[src/rtl/sysgen_pkg.sv]
// Shared widths, FSM encoding and response record for the sysgen arbiter.
package sysgen_pkg;

  localparam int A_W    = 16;
  localparam int B_W    = 16;
  localparam int OP_W   = 4;
  localparam int MODE_W = 1;
  localparam int DOUT_W = 25;

  typedef enum logic [1:0] {
    ST_IDLE  = 2'd0,
    ST_RUN   = 2'd1,
    ST_DRAIN = 2'd2
  } state_e;

  typedef struct packed {
    logic              id;
    logic              flag2;
    logic              flag1;
    logic [DOUT_W-1:0] data;
  } rsp_t;

  localparam int RSP_W = $bits(rsp_t);

endpackage

[src/rtl/sysgen_arb_if.sv]
// Request, datapath and response signals between the arbiter and its environment.
interface sysgen_arb_if;
  import sysgen_pkg::*;

  logic              enable;
  logic              cfg_prio;
  logic              req0_valid;
  logic              req0_ready;
  logic [A_W-1:0]    req0_a;
  logic [B_W-1:0]    req0_b;
  logic [OP_W-1:0]   req0_op;
  logic [MODE_W-1:0] req0_mode;
  logic              req1_valid;
  logic              req1_ready;
  logic [A_W-1:0]    req1_a;
  logic [B_W-1:0]    req1_b;
  logic [OP_W-1:0]   req1_op;
  logic [MODE_W-1:0] req1_mode;
  logic [A_W-1:0]    dp_data_in;
  logic [B_W-1:0]    dp_data_in2;
  logic [OP_W-1:0]   dp_data_in1;
  logic [MODE_W-1:0] dp_data_in3;
  logic [DOUT_W-1:0] dp_data_out;
  logic              dp_data_out1;
  logic              dp_data_out2;
  logic              rsp_valid;
  logic              rsp_ready;
  logic              rsp_id;
  logic [DOUT_W-1:0] rsp_data;
  logic              rsp_flag1;
  logic              rsp_flag2;
  logic              busy;
  logic [1:0]        state;

  modport slave (
    input  enable, cfg_prio,
    input  req0_valid, req0_a, req0_b, req0_op, req0_mode,
    input  req1_valid, req1_a, req1_b, req1_op, req1_mode,
    input  dp_data_out, dp_data_out1, dp_data_out2, rsp_ready,
    output req0_ready, req1_ready,
    output dp_data_in, dp_data_in2, dp_data_in1, dp_data_in3,
    output rsp_valid, rsp_id, rsp_data, rsp_flag1, rsp_flag2, busy, state
  );

  modport master (
    output enable, cfg_prio,
    output req0_valid, req0_a, req0_b, req0_op, req0_mode,
    output req1_valid, req1_a, req1_b, req1_op, req1_mode,
    output dp_data_out, dp_data_out1, dp_data_out2, rsp_ready,
    input  req0_ready, req1_ready,
    input  dp_data_in, dp_data_in2, dp_data_in1, dp_data_in3,
    input  rsp_valid, rsp_id, rsp_data, rsp_flag1, rsp_flag2, busy, state
  );

endinterface

[src/rtl/sysgen_rsp_fifo.sv]
// Synchronous response FIFO; head is visible combinationally on o_rdata.
module sysgen_rsp_fifo #(
  parameter int DEPTH = 8,
  parameter int WIDTH = 28
) (
  input  logic                       clk,
  input  logic                       rst_n,
  input  logic                       i_push,
  input  logic [WIDTH-1:0]           i_wdata,
  input  logic                       i_pop,
  output logic [WIDTH-1:0]           o_rdata,
  output logic                       o_empty,
  output logic [$clog2(DEPTH+1)-1:0] o_count
);

  localparam int AW = (DEPTH > 1) ? $clog2(DEPTH) : 1;
  localparam int CW = $clog2(DEPTH + 1);

  logic [WIDTH-1:0] r_mem [DEPTH];
  logic [AW-1:0]    r_wptr;
  logic [AW-1:0]    r_rptr;
  logic [CW-1:0]    r_count;
  logic             w_push;
  logic             w_pop;

  function automatic logic [AW-1:0] ptr_next(input logic [AW-1:0] p);
    return (p == AW'(DEPTH - 1)) ? '0 : p + AW'(1);
  endfunction

  assign w_push  = i_push & (r_count != CW'(DEPTH));
  assign w_pop   = i_pop & (r_count != '0);
  assign o_empty = (r_count == '0);
  assign o_count = r_count;
  assign o_rdata = r_mem[r_rptr];

  // NOTE: storage is left unreset; occupancy lives in r_count, so stale words are never presented as valid.
  always_ff @(posedge clk) begin
    if (w_push) r_mem[r_wptr] <= i_wdata;
  end

  always_ff @(posedge clk or negedge rst_n) begin
    if (!rst_n) begin
      r_wptr  <= '0;
      r_rptr  <= '0;
      r_count <= '0;
    end else begin
      if (w_push) r_wptr <= ptr_next(r_wptr);
      if (w_pop)  r_rptr <= ptr_next(r_rptr);
      case ({w_push, w_pop})
        2'b10:   r_count <= r_count + CW'(1);
        2'b01:   r_count <= r_count - CW'(1);
        default: r_count <= r_count;
      endcase
    end
  end

endmodule

[src/rtl/sysgen_arb.sv]
// Two-requester arbiter feeding a fixed-latency datapath; results return in order through a credit-checked FIFO.
module sysgen_arb
  import sysgen_pkg::*;
#(
  parameter int LATENCY   = 4,
  parameter int RSP_DEPTH = 8
) (
  input  logic         clk,
  input  logic         resetn,
  sysgen_arb_if.slave  bus
);

  localparam int IF_W  = $clog2(LATENCY + 1);
  localparam int CNT_W = $clog2(RSP_DEPTH + 1);
  localparam int SUM_W = CNT_W + 1;

  state_e            r_state;
  logic              r_last;
  logic [LATENCY-1:0] r_vld;
  logic [LATENCY-1:0] r_id;
  logic [IF_W-1:0]   r_inflight;
  logic [A_W-1:0]    r_dp_a;
  logic [B_W-1:0]    r_dp_b;
  logic [OP_W-1:0]   r_dp_op;
  logic [MODE_W-1:0] r_dp_mode;

  logic              w_run;
  logic              w_credit;
  logic              w_pick0;
  logic              w_pick1;
  logic              w_rdy0;
  logic              w_rdy1;
  logic              w_acc;
  logic              w_tail;
  logic              w_pop;
  logic              w_fifo_empty;
  logic [CNT_W-1:0]  w_fifo_cnt;
  logic [SUM_W-1:0]  w_used;
  rsp_t              w_push_data;
  rsp_t              w_head;
  rsp_t              w_rsp;

  // Every accepted op already owns a FIFO slot, whether still in flight or queued.
  assign w_used   = SUM_W'(r_inflight) + SUM_W'(w_fifo_cnt);
  assign w_credit = (w_used < SUM_W'(RSP_DEPTH));
  assign w_run    = (r_state == ST_RUN) & bus.enable;

  // r_last names the requester granted most recently; a tie goes to the other one.
  assign w_pick0 = bus.req0_valid & (bus.cfg_prio | ~bus.req1_valid | r_last);
  assign w_pick1 = bus.req1_valid & ~w_pick0;
  assign w_rdy0  = w_run & w_credit & w_pick0;
  assign w_rdy1  = w_run & w_credit & w_pick1;
  assign w_acc   = w_rdy0 | w_rdy1;
  assign w_tail  = r_vld[LATENCY-1];

  assign bus.req0_ready = w_rdy0;
  assign bus.req1_ready = w_rdy1;

  // NOTE: state is written with <= so every register samples pre-edge values, independent of block order.
  always_ff @(posedge clk or negedge resetn) begin
    if (!resetn) begin
      r_state <= ST_IDLE;
    end else begin
      case (r_state)
        ST_IDLE:  if (bus.enable) r_state <= ST_RUN;
        ST_RUN:   if (!bus.enable) r_state <= ST_DRAIN;
        ST_DRAIN: begin
          if (bus.enable)                               r_state <= ST_RUN;
          else if ((r_inflight == '0) && w_fifo_empty)  r_state <= ST_IDLE;
        end
        default:  r_state <= ST_IDLE;
      endcase
    end
  end

  always_ff @(posedge clk or negedge resetn) begin
    if (!resetn) begin
      r_last     <= 1'b1;
      r_dp_a     <= '0;
      r_dp_b     <= '0;
      r_dp_op    <= '0;
      r_dp_mode  <= '0;
      r_vld      <= '0;
      r_id       <= '0;
      r_inflight <= '0;
    end else begin
      if (w_acc) begin
        r_last    <= w_rdy1;
        r_dp_a    <= w_rdy1 ? bus.req1_a    : bus.req0_a;
        r_dp_b    <= w_rdy1 ? bus.req1_b    : bus.req0_b;
        r_dp_op   <= w_rdy1 ? bus.req1_op   : bus.req0_op;
        r_dp_mode <= w_rdy1 ? bus.req1_mode : bus.req0_mode;
      end
      r_vld[0] <= w_acc;
      r_id[0]  <= w_rdy1;
      for (int i = 1; i < LATENCY; i++) begin
        r_vld[i] <= r_vld[i-1];
        r_id[i]  <= r_id[i-1];
      end
      case ({w_acc, w_tail})
        2'b10:   r_inflight <= r_inflight + IF_W'(1);
        2'b01:   r_inflight <= r_inflight - IF_W'(1);
        default: r_inflight <= r_inflight;
      endcase
    end
  end

  assign bus.dp_data_in  = r_dp_a;
  assign bus.dp_data_in2 = r_dp_b;
  assign bus.dp_data_in1 = r_dp_op;
  assign bus.dp_data_in3 = r_dp_mode;

  assign w_push_data = '{id:    r_id[LATENCY-1],
                         flag2: bus.dp_data_out2,
                         flag1: bus.dp_data_out1,
                         data:  bus.dp_data_out};

  sysgen_rsp_fifo #(
    .DEPTH (RSP_DEPTH),
    .WIDTH (RSP_W)
  ) u_fifo (
    .clk     (clk),
    .rst_n   (resetn),
    .i_push  (w_tail),
    .i_wdata (w_push_data),
    .i_pop   (w_pop),
    .o_rdata (w_head),
    .o_empty (w_fifo_empty),
    .o_count (w_fifo_cnt)
  );

  // Head is masked while empty so the unreset storage never reaches the outputs.
  assign w_rsp         = w_fifo_empty ? '0 : w_head;
  assign w_pop         = ~w_fifo_empty & bus.rsp_ready;
  assign bus.rsp_valid = ~w_fifo_empty;
  assign bus.rsp_id    = w_rsp.id;
  assign bus.rsp_data  = w_rsp.data;
  assign bus.rsp_flag1 = w_rsp.flag1;
  assign bus.rsp_flag2 = w_rsp.flag2;
  assign bus.busy      = (r_state != ST_IDLE) | (r_inflight != '0) | ~w_fifo_empty;
  assign bus.state     = r_state;

endmodule
[src/flat_wrapper.sv]
// flat-port wrapper written by rule: the top's interface ports become plain ports
module sysgen_arb_flat import sysgen_pkg::*;
#(
  parameter int LATENCY   = 4,
  parameter int RSP_DEPTH = 8
)
  (clk, resetn, bus_enable, bus_cfg_prio, bus_req0_valid, bus_req0_a, bus_req0_b, bus_req0_op, bus_req0_mode, bus_req1_valid, bus_req1_a, bus_req1_b, bus_req1_op, bus_req1_mode, bus_dp_data_out, bus_dp_data_out1, bus_dp_data_out2, bus_rsp_ready, bus_req0_ready, bus_req1_ready, bus_dp_data_in, bus_dp_data_in2, bus_dp_data_in1, bus_dp_data_in3, bus_rsp_valid, bus_rsp_id, bus_rsp_data, bus_rsp_flag1, bus_rsp_flag2, bus_busy, bus_state);
  sysgen_arb_if bus_i ();
  input  logic clk;
  input  logic resetn;
  input wire logic [$bits(bus_i.enable)-1:0] bus_enable;
  input wire logic [$bits(bus_i.cfg_prio)-1:0] bus_cfg_prio;
  input wire logic [$bits(bus_i.req0_valid)-1:0] bus_req0_valid;
  input wire logic [$bits(bus_i.req0_a)-1:0] bus_req0_a;
  input wire logic [$bits(bus_i.req0_b)-1:0] bus_req0_b;
  input wire logic [$bits(bus_i.req0_op)-1:0] bus_req0_op;
  input wire logic [$bits(bus_i.req0_mode)-1:0] bus_req0_mode;
  input wire logic [$bits(bus_i.req1_valid)-1:0] bus_req1_valid;
  input wire logic [$bits(bus_i.req1_a)-1:0] bus_req1_a;
  input wire logic [$bits(bus_i.req1_b)-1:0] bus_req1_b;
  input wire logic [$bits(bus_i.req1_op)-1:0] bus_req1_op;
  input wire logic [$bits(bus_i.req1_mode)-1:0] bus_req1_mode;
  input wire logic [$bits(bus_i.dp_data_out)-1:0] bus_dp_data_out;
  input wire logic [$bits(bus_i.dp_data_out1)-1:0] bus_dp_data_out1;
  input wire logic [$bits(bus_i.dp_data_out2)-1:0] bus_dp_data_out2;
  input wire logic [$bits(bus_i.rsp_ready)-1:0] bus_rsp_ready;
  output wire logic [$bits(bus_i.req0_ready)-1:0] bus_req0_ready;
  output wire logic [$bits(bus_i.req1_ready)-1:0] bus_req1_ready;
  output wire logic [$bits(bus_i.dp_data_in)-1:0] bus_dp_data_in;
  output wire logic [$bits(bus_i.dp_data_in2)-1:0] bus_dp_data_in2;
  output wire logic [$bits(bus_i.dp_data_in1)-1:0] bus_dp_data_in1;
  output wire logic [$bits(bus_i.dp_data_in3)-1:0] bus_dp_data_in3;
  output wire logic [$bits(bus_i.rsp_valid)-1:0] bus_rsp_valid;
  output wire logic [$bits(bus_i.rsp_id)-1:0] bus_rsp_id;
  output wire logic [$bits(bus_i.rsp_data)-1:0] bus_rsp_data;
  output wire logic [$bits(bus_i.rsp_flag1)-1:0] bus_rsp_flag1;
  output wire logic [$bits(bus_i.rsp_flag2)-1:0] bus_rsp_flag2;
  output wire logic [$bits(bus_i.busy)-1:0] bus_busy;
  output wire logic [$bits(bus_i.state)-1:0] bus_state;
  assign bus_i.enable = bus_enable;
  assign bus_i.cfg_prio = bus_cfg_prio;
  assign bus_i.req0_valid = bus_req0_valid;
  assign bus_i.req0_a = bus_req0_a;
  assign bus_i.req0_b = bus_req0_b;
  assign bus_i.req0_op = bus_req0_op;
  assign bus_i.req0_mode = bus_req0_mode;
  assign bus_i.req1_valid = bus_req1_valid;
  assign bus_i.req1_a = bus_req1_a;
  assign bus_i.req1_b = bus_req1_b;
  assign bus_i.req1_op = bus_req1_op;
  assign bus_i.req1_mode = bus_req1_mode;
  assign bus_i.dp_data_out = bus_dp_data_out;
  assign bus_i.dp_data_out1 = bus_dp_data_out1;
  assign bus_i.dp_data_out2 = bus_dp_data_out2;
  assign bus_i.rsp_ready = bus_rsp_ready;
  assign bus_req0_ready = bus_i.req0_ready;
  assign bus_req1_ready = bus_i.req1_ready;
  assign bus_dp_data_in = bus_i.dp_data_in;
  assign bus_dp_data_in2 = bus_i.dp_data_in2;
  assign bus_dp_data_in1 = bus_i.dp_data_in1;
  assign bus_dp_data_in3 = bus_i.dp_data_in3;
  assign bus_rsp_valid = bus_i.rsp_valid;
  assign bus_rsp_id = bus_i.rsp_id;
  assign bus_rsp_data = bus_i.rsp_data;
  assign bus_rsp_flag1 = bus_i.rsp_flag1;
  assign bus_rsp_flag2 = bus_i.rsp_flag2;
  assign bus_busy = bus_i.busy;
  assign bus_state = bus_i.state;
  sysgen_arb #(.LATENCY(LATENCY), .RSP_DEPTH(RSP_DEPTH)) u_core (.clk(clk), .resetn(resetn), .bus(bus_i));
endmodule
[config.mk]
export PLATFORM = asap7
export DESIGN_NAME = sysgen_arb_flat
export DESIGN_NICKNAME = d
export VERILOG_FILES = /design/src/rtl/sysgen_pkg.sv /design/src/rtl/sysgen_arb_if.sv /design/src/rtl/sysgen_rsp_fifo.sv /design/src/rtl/sysgen_arb.sv /design/src/flat_wrapper.sv
export SDC_FILE = /design/constraint.sdc
export NUM_CORES = 1
export LEC_CHECK = 0
export BUFFER_PORTS_ARGS = -buffer_cell BUFx2_ASAP7_75t_R
export CORE_MARGIN = 0.75
export CORE_UTILIZATION = 25
export CORNER = BC
export CTS_BUF_LIST = BUFx4_ASAP7_75t_R
export CTS_CLUSTER_DIAMETER = 40
export CTS_CLUSTER_SIZE = 16
export DETAILED_ROUTE_END_ITERATION = 8
export GPL_TIMING_DRIVEN = 0
export SYNTH_ARGS = -nofsm -noshare
export SYNTH_HDL_FRONTEND = slang
export SYNTH_HIERARCHICAL = 1
export SYNTH_MINIMUM_KEEP_SIZE = 0
export SYNTH_SLANG_ARGS = --single-unit
[constraint.sdc]
# times in ps, capacitances in fF
create_clock -name clk -period 510 [get_ports clk]
set_input_delay 102 -clock clk [delete_from_list [all_inputs] [get_ports clk]]
set_output_delay 102 -clock clk [all_outputs]
set_load 1 [all_outputs]
=== After elaboration in Yosys (flattened, before gate mapping) ===
Memories as Yosys holds them, arrays and structs flattened.
Index checks and enable logic that the tools add are counted.

* $add $sub $neg: 7
* Magnitude comparators: 1
* Equal/unequal tests: 12
* Multiplexer cells: 16
* Bitwise operators: 17
* Reductions and logical operators: 10

{| class="wikitable"
|+ Operators by type and width
! kind !! number
|-
| 2-to-1 mux 16 bit || 2
|-
| 2-to-1 mux 28 bit || 1
|-
| adder 3 x 1 -> 3 bit (second input constant) || 3
|-
| bitwise AND 1 bit || 9
|-
| 2-to-1 mux 2 bit || 4
|-
| one-hot mux 4 bit (2 select lines) || 1
|-
| == test 2 x 1 -> 1 bit (second input constant) || 3
|-
| == test 2 bit (second input constant) || 3
|-
| == test 3 bit (second input constant) || 2
|-
| 2-to-1 mux 3 bit || 2
|-
| one-hot mux 2 bit (3 select lines) || 1
|-
| one-hot mux 3 bit (2 select lines) || 1
|-
| nonzero test 2 bit || 3
|-
| adder 3 x 4 -> 5 bit || 1
|-
| < comparator 5 x 4 -> 1 bit (second input constant) || 1
|-
| bitwise OR 1 bit || 5
|-
| adder 4 x 1 -> 4 bit (second input constant) || 1
|-
| logical NOT 4 bit || 1
|-
| 2-to-1 mux 4 bit || 1
|-
| inequality test 2 bit (second input constant) || 2
|-
| inequality test 4 bit (second input constant) || 1
|-
| nonzero test 4 bit || 1
|-
| subtractor 4 x 1 -> 4 bit (second input constant) || 1
|-
| logical NOT 3 bit || 1
|-
| 8 further kinds || 12
|}

* Bits in registers: 61
* RAM bits: 224
* Output and inout port bits: 71
* Word-level logic and storage cells: 76
* Memories: 1

{| class="wikitable"
|+ Memory list
! name !! words !! width !! read ports !! clocked after Yosys merged registers in !! wr ports !! RTL line !! text
|-
| u_core.u_fifo.r_mem || 8 || 28 || 1 || 0 || 1 || sysgen_rsp_fifo.sv:19 || <nowiki>logic [WIDTH-1:0] r_mem [DEPTH];</nowiki>
|}

=== Depth between registers and ports, before layout ===
Gate-level depths: netlist of the first run.

* Depth after elaboration: 10
* Mapped depth: 13

=== Cells and area by module ===
The synthesis of the first run kept the hierarchy.

{| class="wikitable"
|+ By module, submodules not included
! module !! times used !! cells each !! area an instance (sq um) !! seq. area each (sq um)
|-
| sysgen_rsp_fifo || 1 || 1311 || 165.060 || 69.109
|-
| sysgen_arb || 1 || 276 || 40.911 || 19.333
|}

=== Worst setup path before layout of the first run ===
OpenSTA, ideal clock, no wires.

* Path kind: register -> register
* From: reg u_core.u_fifo.r_count[2] (netlist: u_core/u_fifo/o_count[2])
* To: reg u_core.u_fifo.r_count[2] (netlist: u_core/u_fifo/o_count[2])
* Data arrival time: 292.4 ps
* Required time: 504.3 ps
* Slack: 211.8 ps
* Cell stages (with the launch flop): 13
* Path buffers: 2
* Period minus slack after synthesis: 298.2 ps
* Cells stage by stage: DFFASRHQNx1 -> AND3x2 -> NAND2x1 -> INVx2 -> INVx1 -> BUFx2 -> AND2x2 -> BUFx2 -> AND3x1 -> FAx1 -> OR3x1 -> OA211x2 -> AO221x1

* Word-level cells in the longest chain between the ends: 6
* Elaborated cells on any way between the ends: 13

{| class="wikitable"
|+ RTL lines
! element !! RTL line !! text
|-
| from (decl) || sysgen_rsp_fifo.sv:22 || <nowiki>logic [CW-1:0] r_count;</nowiki>
|-
| from (signal assigned) || sysgen_rsp_fifo.sv:50 || <nowiki>2'b10: r_count <= r_count + CW'(1);</nowiki>
|-
| from (signal assigned) || sysgen_rsp_fifo.sv:51 || <nowiki>2'b01: r_count <= r_count - CW'(1);</nowiki>
|-
| from (signal assigned) || sysgen_rsp_fifo.sv:52 || <nowiki>default: r_count <= r_count;</nowiki>
|-
| logical NOT 4 bit (*) || sysgen_rsp_fifo.sv:32 || <nowiki>assign o_empty = (r_count == '0);</nowiki>
|-
| named net u_core.w_fifo_empty || sysgen_arb.sv:36 || <nowiki>logic w_fifo_empty;</nowiki>
|-
| NOT 1 bit (*) || sysgen_arb.sv:134 || <nowiki>assign w_pop = ~w_fifo_empty & bus.rsp_ready;</nowiki>
|-
| bitwise AND 1 bit (*) || sysgen_arb.sv:134 ||
|-
| named net u_core.w_pop || sysgen_arb.sv:35 || <nowiki>logic w_pop;</nowiki>
|-
| bitwise AND 1 bit (*) || sysgen_rsp_fifo.sv:31 || <nowiki>assign w_pop = i_pop & (r_count != '0);</nowiki>
|-
| == test 2 x 1 -> 1 bit or == test 2 bit (tied branches) || sysgen_rsp_fifo.sv:49 || <nowiki>case ({w_push, w_pop})</nowiki>
|-
| one-hot mux 4 bit (2 select lines) or nonzero test 2 bit (tied branches) || - ||
|}

The timed path passes the listed nets; every way through them passes the cells marked *.
A chain may end at the register's enable or synchronous reset.

==> impl_metrics.toml, run 1 <==
[synthesis]
synthArstFlopShare = 0.2140
synth_area_um2 = 206.0
syn_area_per_cell_um2 = 0.1298
synth_largest_area_cell = "DFFHQNx1"
syn_inst = 1587
synth_top_area_frac = 0.3171
yosysWarnings = 34
synth-seq-cells = 285
yosysUniqueCellTypes = 44
synth_area_leaders = "DFFHQNx1, DFFASRHQNx1, AO21x1"
synthFlopType = "DFFHQNx1"
ys_seq_area_frac = 0.4294

[route]
vias = 15544
ant_nets = 0
routed_wl_mm = 5.703
firstDrtPassIters = 4
drtIter0Drc = 369
drt-wirelength-per-cell_um = 2.693
route.detailed.drc = 0
via_per_inst = 7.339

[finish]
drive_above_1_share = 0.3645
layout_commonest_cell = "BUFx2"
nets = 1956
syn_to_final_growth_pct = 12.67
final_cell_mix = "BUFx2, DFFHQNx1, INVx1"
antenna_cells = 0

[critical_path]
worst_ep_required_time_ps = 408
critPathMaxFanout = 10
path_class = "flop to output port"
worst-endpoint-arrival_ps = 314
critPathLaunchType = "flop"
endpoint_kind = "output port"

[die]
coreArea_um2 = 820.7
io_pins = 179
die_x_um = 30.20
fp.dieH_um = 30.20
initial_core_util = 0.2510
dieArea_um2 = 912.2
rows = 106

[power]
ir_worst_vdd_mv = 4.266
power_density_nw_per_um2 = 17960
leakage_nw = 142.3
power.total_mw = 4.169

[sta]
hold_viol_final = 0
finClkSkew_ps = 4.667
fin_setup_tns_ps = 0
fmax_mhz = 2404
relSlewSlack = 0.3599
rsz0062_at_grt = "false"
finalMaxSlewViolations = 0
tightest_slew_ps = 204.8
fin_crit_sh = 0.8157
finalSetupViolCount = 0
min_period_ps = 416.0

[flow_run]
drv_cap = 0

[grt]
grt_max_degree = 62
first_global_vias = 14144
overflow = 0
grt_pass1_wl_mm = 8.287
track_usage = 0.07385

[placement]
io_buffers = 178
hpwlAfterDp_mm = 4.098
gp_congestion = 0.5711

[clock_tree]
cts_buffer_depth = 3
cts_buffers = 21
cts.reportedPaths.clkPinSlew_ps = 25
clkLatencyLatePin_ps = 76
cts_tree = "done"
cts_setup_buffers = 0
cts.sinks = 285
cts_hold_buffers = 0
cts_root_buffer = "BUFx4"
ctsResizeCount = 0
htreeDepth = 1

[hold_path]
min_path_type = "flop to flop"

[status]
outcome = "finished, final reports clean"
## kinds of logic (layout without fill, tap and decap cells)
group | count (synthesis) | after routing | share of synthesized area
AOI/OAI and AO/OA | 522 | 522 | 0.2672
and+or+nand+nor | 425 | 425 | 0.1847
buffers and inverters | 344 | 550 | 0.1109
DFF | 285 | 285 | 0.4294
xor gates and xnor gates | 8 | 8 | 0.006371
other | 2 | 61 | 0.0004247
adders and majority gates | 1 | 1 | 0.0009910
## cells in the mapped netlist, drive strengths merged, types with 2 or more instances
cell type  number
AO21          260
DFFHQN        224
INV           215
AND3          153
BUF           129
NAND2          98
OA211          89
OA21           72
NOR2           68
DFFASRHQN      61
AND2           58
AOI21          55
AO221          40
OR3            34
XNOR2           7
AND4            5
OAI21           3
AND5            2
OR2             2
OR4             2
TIEHI           2
## path summary, 6_finish.rpt
| kind | startpoint | endpoint | cells past startpoint | slack, ps |
|---|---|---|---|---|
| max reg2reg | u_core/u_fifo/o_count[2] | u_core/u_fifo/o_count[2] | 12 | 172 |
| min in group asynchronous | resetn | u_core/bus.dp_data_in[14] | 1 | 65 |
| max | u_core/u_fifo/r_rptr[0] | bus_rsp_flag1 | 8 | 94 |
| min reg2reg | u_core/r_vld[2] | u_core/r_vld[3] | 1 | 29 |
| min | u_core/r_vld[2] | u_core/r_vld[3] | 1 | 29 |
| max in group asynchronous | resetn | u_core/r_last | 1 | 379 |
## state kept, by name, summed over array words and instances, names as in the netlist, 4 cells and up
signal / cells
u_core/bus.dp_data_in: 16
u_core/bus.dp_data_in1: 4
u_core/bus.dp_data_in2: 16
u_core/r_id: 4
u_core/r_vld: 4
u_core/u_fifo/o_count: 4
u_core/u_fifo/r_mem: 224
## per-layer routing
| metal | global-route usage | wire length, um | share of wire |
|---|---|---|---|
| M5 | 0.01381 | 160 | 0.028 |
| M7 | 0 | 0 | 0 |
| M3 | 0.1473 | 2674 | 0.47 |
| M2 | 0.1740 | 2265 | 0.40 |
| M4 | 0.02373 | 602 | 0.11 |
| M6 | 0 | 0 | 0 |
## layout make-up
cell class	count	area (um2)
tap	266	7.757
tie	61	2.668
clock buffer	26	2.654
timing repair buffer	178	12.98
sequential	285	88.44
clock inverter	2	0.1312
inverter	215	9.506
buffer	129	13.34
multi-input combinational	956	94.60
fill	3682	588.6
## where the power goes
group          internal (mW)  total [mW]  leakage (nW)  switching [mW]
logic                   1.17        2.25          97.0            1.09
registers               1.34        1.52          43.3           0.179
clock network          0.124       0.395          2.06           0.271
## worst max-delay path, stage by stage, from the launching register on
cell         delay, ps
DFFASRHQNx1         54
BUFx3               24
INVx1               18
BUFx2               31
BUFx2               33
AO21x1              23
OA21x2              19
AND2x2              15
BUFx2               13
## per-stage QoR
step | hold slack, ps | util | instance area, um2 | std cells | worst slack (ps)
floorplan | 30.83 | - | 208.6 | 1646 | 211.8
global placement | 31.51 | 0.2794 | 229.3 | 2090 | 173.4
detailed placement | 31.11 | 0.2794 | 229.3 | 2090 | 173.2
CTS | 28.67 | 0.2828 | 232.1 | 2118 | 93.70
global route | 24.91 | 0.2828 | 232.1 | 2118 | 79.21
finish | 28.63 | 0.2828 | 232.1 | 2118 | 93.98
Power figures use the tool's default switching activity.
==> run 2: changes to the inputs <==
- ABC_AREA: not set -> 1
- clock period: 510 -> 360 ps (I/O delays scaled with it)
==> run 2 against run 1 <==
  * Synthesized area grew 6.7%
  * Critical endpoint is now bus_rsp_data[23]
  * Synthesized cell count grew 5.5%
  * Worst hold slack lost 21 ps
  * Sequential power grew 57%
  * Global-route usage is essentially flat
  * Non-clock buffer count grew 47
  * Register-to-register slack lost 130 ps
  * Utilization grew 0.52 points
  * Routed wire length grew 5.7%
  * Critical path depth is the same
==> impl_metrics.toml, run 2 <==
[critical_path]
reg2reg_from = "u_core/u_fifo/o_count[1]"
endpoint_kind = "output port"
ff2ff_setup_slack_ps = 41
r2r_end = "u_core/u_fifo/o_count[2]"
worst_ep_required_time_ps = 288
path_class = "flop to output port"
critPathLaunchType = "flop"
critPathMaxFanout = 10
reg2reg_depth = 14
worst-endpoint-arrival_ps = 274

[finish]
nets = 2095
drive_above_1_share = 0.2539
largest_reg_flops = 224
layout_commonest_cell = "OAI21x1"
fin_cells = 2266
largest-register = "u_core/u_fifo/r_mem"
syn_to_final_growth_pct = 14.29
final_cell_mix = "OAI21x1, BUFx2, DFFHQNx1"
fill_cells = 3914
finish.utilization = 0.2879
antenna_cells = 0
final_area_um2 = 251.2

[synthesis]
syn_area_per_cell_um2 = 0.1313
synth_area_um2 = 219.8
synthArstFlopShare = 0.2140
yosys.area_share.simple = 0.1139
synth_comb_area_leader = "compound AO/OA/AOI/OAI gates"
synth_area_leaders = "DFFHQNx1, OAI21x1, DFFASRHQNx1"
synthFlopType = "DFFHQNx1"
synth-xor-area-share = 0.006699
yosys-top-cells-count = "OAI21x1, DFFHQNx1, INVx1"
ys_seq_area_frac = 0.4023
synth_largest_area_cell = "DFFHQNx1"
yosysWarnings = 34
syn_inst = 1674
synth_compound_area_frac = 0.3825
synth_top_area_frac = 0.2971
yosysUniqueCellTypes = 36
yosysMostFrequentCell = "OAI21x1"
synth-seq-cells = 285
synth_fa_ha_area_frac = 0.0009286

[grt]
track_usage = 0.07356
grtUsagem2 = 0.1747
overflow = 0
grt_busiest_layer = "M2"
first_global_vias = 14875
grt_pass1_wl_mm = 8.787
grt_use_m3 = 0.1477
use_m4 = 0.02287
grt_max_degree = 62

[hold_path]
hold_start = "bus_req1_a[15]"
worstHoldPathCells = 3
hold_end = "u_core/bus.dp_data_in[15]"
min_path_type = "primary input to flop"

[placement]
placed_cell_area_um2 = 243.3
io_buffers = 178
gp_congestion = 0.5781
dp_slack_ps = 47.40
placed_cells = 2184
hpwlAfterDp_mm = 4.391

[sta]
fmax_mhz = 2890
tightest_slew_ps = 224.3
relSlewSlack = 0.2991
whs_ps = 7.345
fin_ws_ps = 14.01
fin_setup_tns_ps = 0
fin_crit_sh = 0.9611
finalMaxSlewViolations = 0
finClkSkew_ps = 5.136
hold_viol_final = 0
min_period_ps = 346.0
rsz0062_at_grt = "false"
finalSetupViolCount = 0

[power]
pwr-share-seq = 0.345
p_sw_mw = 3.005
power_density_nw_per_um2 = 27660
power.total_mw = 6.949
switching_share = 0.4324
intPower_mw = 3.944
p_comb_frac = 0.573
ir_worst_vdd_mv = 7.733
leakage_nw = 130.4
pwr-share-clk = 0.082

[route]
drt-wirelength-per-cell_um = 2.661
vias = 16103
drtIter0Drc = 213
firstDrtPassIters = 3
route.detailed.drc = 0
ant_nets = 0
via_per_inst = 7.106
routed_wl_mm = 6.030

[die]
rows = 109
fp.dieH_um = 31.15
die_x_um = 31.15
dieArea_um2 = 970.4
coreArea_um2 = 872.5
io_pins = 179
initial_core_util = 0.2520

[clock_tree]
clkLatencyLatePin_ps = 76
cts.sinks = 285
cts_buffers = 21
htreeDepth = 1
cts_root_buffer = "BUFx4"
cts_buffer_depth = 3
cts_tree = "done"
cts.reportedPaths.clkPinSlew_ps = 25

[flow_run]
drv_cap = 0

[status]
outcome = "finished, final reports clean"
-- run 2: cell types whose count changed after synthesis, sizes merged, moves of 22 or more --
cell	before	now
OAI21	3	433
AND3	153	5
AO21	260	163
OA211	89	1
NOR2	68	120
AO221	40	0
AOI22	0	38
OR3	34	0
AND2	58	36
-- run 2: critical path: stages (launching register included) --
cell and delay, ps:
DFFASRHQNx1 46, INVx1 17, BUFx3 24, BUFx2 32
OA21x2 22, OAI21x1 7, NAND2x1 14, AND2x2 17
BUFx2 13
-- run 2: repair_timing --
| action | 4_1_cts | 5_1_grt |
|---|---|---|
| setup buffers | 9 | 3 |
| endpoints found under the setup margin | 29 | 29 |
| resized for setup | 27 | 17 |
| gates cloned | 0 | 0 |
| hold buffers | 27 | 14 |
| pin swaps | 0 | 4 |
| hold endpoints to repair | 27 | 14 |
-- run 2: worst max path at each step --
stage / cells past startpoint / startpoint / end
finish: 8 / u_core/u_fifo/r_rptr[1] / bus_rsp_data[23]
global route: 9 / u_core/u_fifo/r_rptr[0] / bus_rsp_data[9]
CTS: 9 / u_core/u_fifo/r_rptr[0] / bus_rsp_data[13]
detailed placement: 13 / u_core/u_fifo/o_count[3] / u_core/u_fifo/o_count[2]
floorplan: 13 / u_core/u_fifo/o_count[3] / u_core/u_fifo/o_count[2]
global placement: 13 / u_core/r_vld[3] / u_core/u_fifo/o_count[2]
-- run 2: per-layer routing --
layer | vias to the layer above | wire, um
M3 | 922 | 2888
M2 | 9028 | 2382
M5 | 2 | 136
M7 | - | 0
M1 | 6053 | -
M6 | 0 | 2
M4 | 98 | 619
-- run 2: cell families (layout without fill, tap and decap cells) --
kind of cell / after synthesis / after routing
AO/OA/AOI/OAI: 757 / 757
buffers and inverters: 351 / 611
flip-flops: 285 / 285
AND/OR/NAND/NOR: 269 / 269
XOR/XNOR: 9 / 9
other: 2 / 61
adder cells (fa/ha/maj): 1 / 1
-- run 2: final cells by class --
type,instances,area [um2],area share
Buffer,123,11.04,0.04393
Clock buffer,28,2.858,0.01137
Clock inverter,2,0.1312,0.0005223
Inverter,227,10.19,0.04057
Multi-Input combinational cell,1036,110.9,0.4413
Sequential cell,285,88.44,0.3520
Tap cell,273,7.961,0.03169
Tie cell,61,2.668,0.01062
Timing Repair Buffer,231,17.07,0.06796
-- run 2: power by group through the flow --
| stage | Sequential, mW | Combinational, mW | Clock [mW] |
|---|---|---|---|
| 2_1_floorplan | 2.42 | 3.15 | 0 |
| 4_1_cts | 2.39 | 3.97 | 0.583 |
| 6_report | 2.39 | 3.98 | 0.573 |
| 3_5_place_dp | 2.46 | 3.88 | 0 |
| 5_1_grt | 2.42 | 4.17 | 0.616 |
| 3_3_place_gp | 2.45 | 3.85 | 0 |
==> run 3: changes to the inputs <==
- GPL_TIMING_DRIVEN: 0 -> not set
==> run 3 against run 2 <==
  * Clock power fell by 1%
  * Flip-flop and latch count stayed put
  * Clock-buffer cell count is 1 lower
  * Register-to-register slack better by 26 ps
  * Utilization decreased by 0.64 points
  * Sequential power about the same
  * Combinational power shrank 3%
  * Critical path depth unchanged
  * Final cell count down 3.7%
  * Cell area decreased by 2.2%
  * Setup slack worse by 1.9 ps
  * Global-route usage fell by 0.75 points
  * Critical path type unchanged
  * Largest power group unchanged
==> impl_metrics.toml, run 3 (synthesized netlist as in run 2, its figures left out) <==
[finish]
finish.utilization = 0.2815
drive_above_1_share = 0.2215
antenna_cells = 0
multi_input_area_um2 = 111.0
largest-register = "u_core/u_fifo/r_mem"
final_cell_mix = "OAI21x1, DFFHQNx1, BUFx2"
syn_to_final_growth_pct = 11.74
nets = 2013
layout_commonest_cell = "OAI21x1"
largest_reg_flops = 224
fill_cells = 3844
regArea_um2 = 88.44

[sta]
rsz0062_at_grt = "true"
finalSetupViolCount = 0
fin_ws_ps = 12.11
hold_viol_final = 0
fmax_mhz = 2874
fin_crit_sh = 0.9664
finalMaxSlewViolations = 0
relSlewSlack = 0.2838
tightest_slew_ps = 229.2
min_period_ps = 347.9
finClkSkew_ps = 4.998

[die]
rows = 109
io_pins = 179
coreArea_um2 = 872.5
initial_core_util = 0.2520
fp.dieH_um = 31.15
dieArea_um2 = 970.4
die_x_um = 31.15

[clock_tree]
cts_root_buffer = "BUFx4"
cts.sinks = 285
cts.reportedPaths.clkPinSlew_ps = 23
cts_tree = "done"
clkLatencyLatePin_ps = 76
cts_buffer_depth = 3
htreeDepth = 1
cts_buffers = 21

[power]
ir_worst_vdd_mv = 10.42
leakage_nw = 124.5
power_density_nw_per_um2 = 27870

[grt]
use_m4 = 0.02013
first_global_vias = 14530
grt_use_m3 = 0.1329
grt_pass1_wl_mm = 8.160
grt_max_degree = 61
grtUsagem2 = 0.1590
grt_busiest_layer = "M2"
overflow = 0
track_usage = 0.06607

[route]
wl_m3_mm = 2.621
drtIter0Drc = 255
firstDrtPassIters = 4
wl_m2_mm = 2.240
via_per_inst = 7.194
routed_wl_mm = 5.484
vias = 15705
wl_m4_um = 525
ant_nets = 0
drt-wirelength-per-cell_um = 2.512
route.detailed.drc = 0

[placement]
io_buffers = 178
gp_congestion = 0.5516
dp_slack_ps = 68.28
hpwlAfterDp_mm = 3.387

[flow_run]
drv_cap = 0

[critical_path]
critPathMaxFanout = 25
worst-endpoint-arrival_ps = 276
endpoint_kind = "output port"
path_class = "flop to output port"
critPathLaunchType = "flop"
worst_ep_required_time_ps = 288
reg2reg_from = "u_core/r_vld[3]"
ff2ff_setup_slack_ps = 67
setup.worst_path.start = "u_core/u_fifo/r_rptr[0]"

[hold_path]
min_path_type = "primary input to flop"
hold_start = "bus_req1_op[3]"

[status]
outcome = "finished, final reports clean"
run 3: cell types whose count changed in the layout (fill, tap and decap cells not counted), moves of 3 or more:
cell     change
BUFx2       -65
BUFx3       -13
BUFx4f       -4
BUFx16f      +3
BUFx6f       -4
run 3: worst paths after layout:
check,to,cells past startpoint
max in group asynchronous,u_core/bus.dp_data_in[15],2
hold reg to reg,u_core/r_id[3],1
hold / removal,u_core/bus.dp_data_in1[3],3
setup reg to reg,u_core/u_fifo/r_mem[6][9],6
min in group asynchronous,u_core/bus.dp_data_in[8],1
setup / recovery,bus_rsp_data[9],8
run 3: metal layers:
| layer | up-vias | share of wire |
|---|---|---|
| M1 | 5891 | - |
| M2 | 8858 | 0.41 |
| M3 | 865 | 0.48 |
| M4 | 91 | 0.096 |
| M5 | 0 | 0.018 |
| M6 | 0 | 0 |
| M7 | - | 0 |
run 3: timing repair:
| item | in CTS | in global routing |
|---|---|---|
| endpoints found under the hold margin | 33 | 9 |
| hold buffers | 33 | 9 |
| gates resized for setup | 3 | 14 |
| setup buffers | 3 | 6 |
| pin swaps | 0 | 9 |
| cloned | 1 | 4 |
| setup endpoints to repair | 26 | 26 |
run 3: stage by stage:
step	std cells	setup TNS, ps	area (um2)	hold WS [ps]	power, mW
after floorplan	1733	0	222.4	30.83	5.569
after global placement	2098	0	237.1	30.94	6.175
after detailed placement	2098	0	237.1	31.35	6.213
after CTS	2164	0	243.1	0.5757	6.787
after global routing	2183	-8.681	245.6	0.07366	7.122
final	2183	0	245.6	7.357	6.846
run 3: cell type report:
type,count,share of cell area
Tap cell,273,0.03241
Clock buffer,27,0.01122
Tie cell,61,0.01086
Inverter,227,0.04161
Timing Repair Buffer,271,0.09129
Clock inverter,2,0.0005342
Multi-Input combinational cell,1037,0.4520
Sequential cell,285,0.3601
run 3: worst max-delay path: stages, from the launching register on:
cell and delay, ps:
DFFASRHQNx1 57, INVx4 21, BUFx6f 28, NOR2x1 14, OA21x2 19, OAI21x1 7
NAND2x1 13, AND2x2 15, BUFx2 13
run 3: where the power goes:
part	switching, mW	total [mW]	internal (mW)	leakage, nW
clock	0.383	0.565	0.182	2.14
sequential	0.329	2.41	2.08	38.0
combinational	2.22	3.87	1.65	84.3
total	2.93	6.85	3.91	124
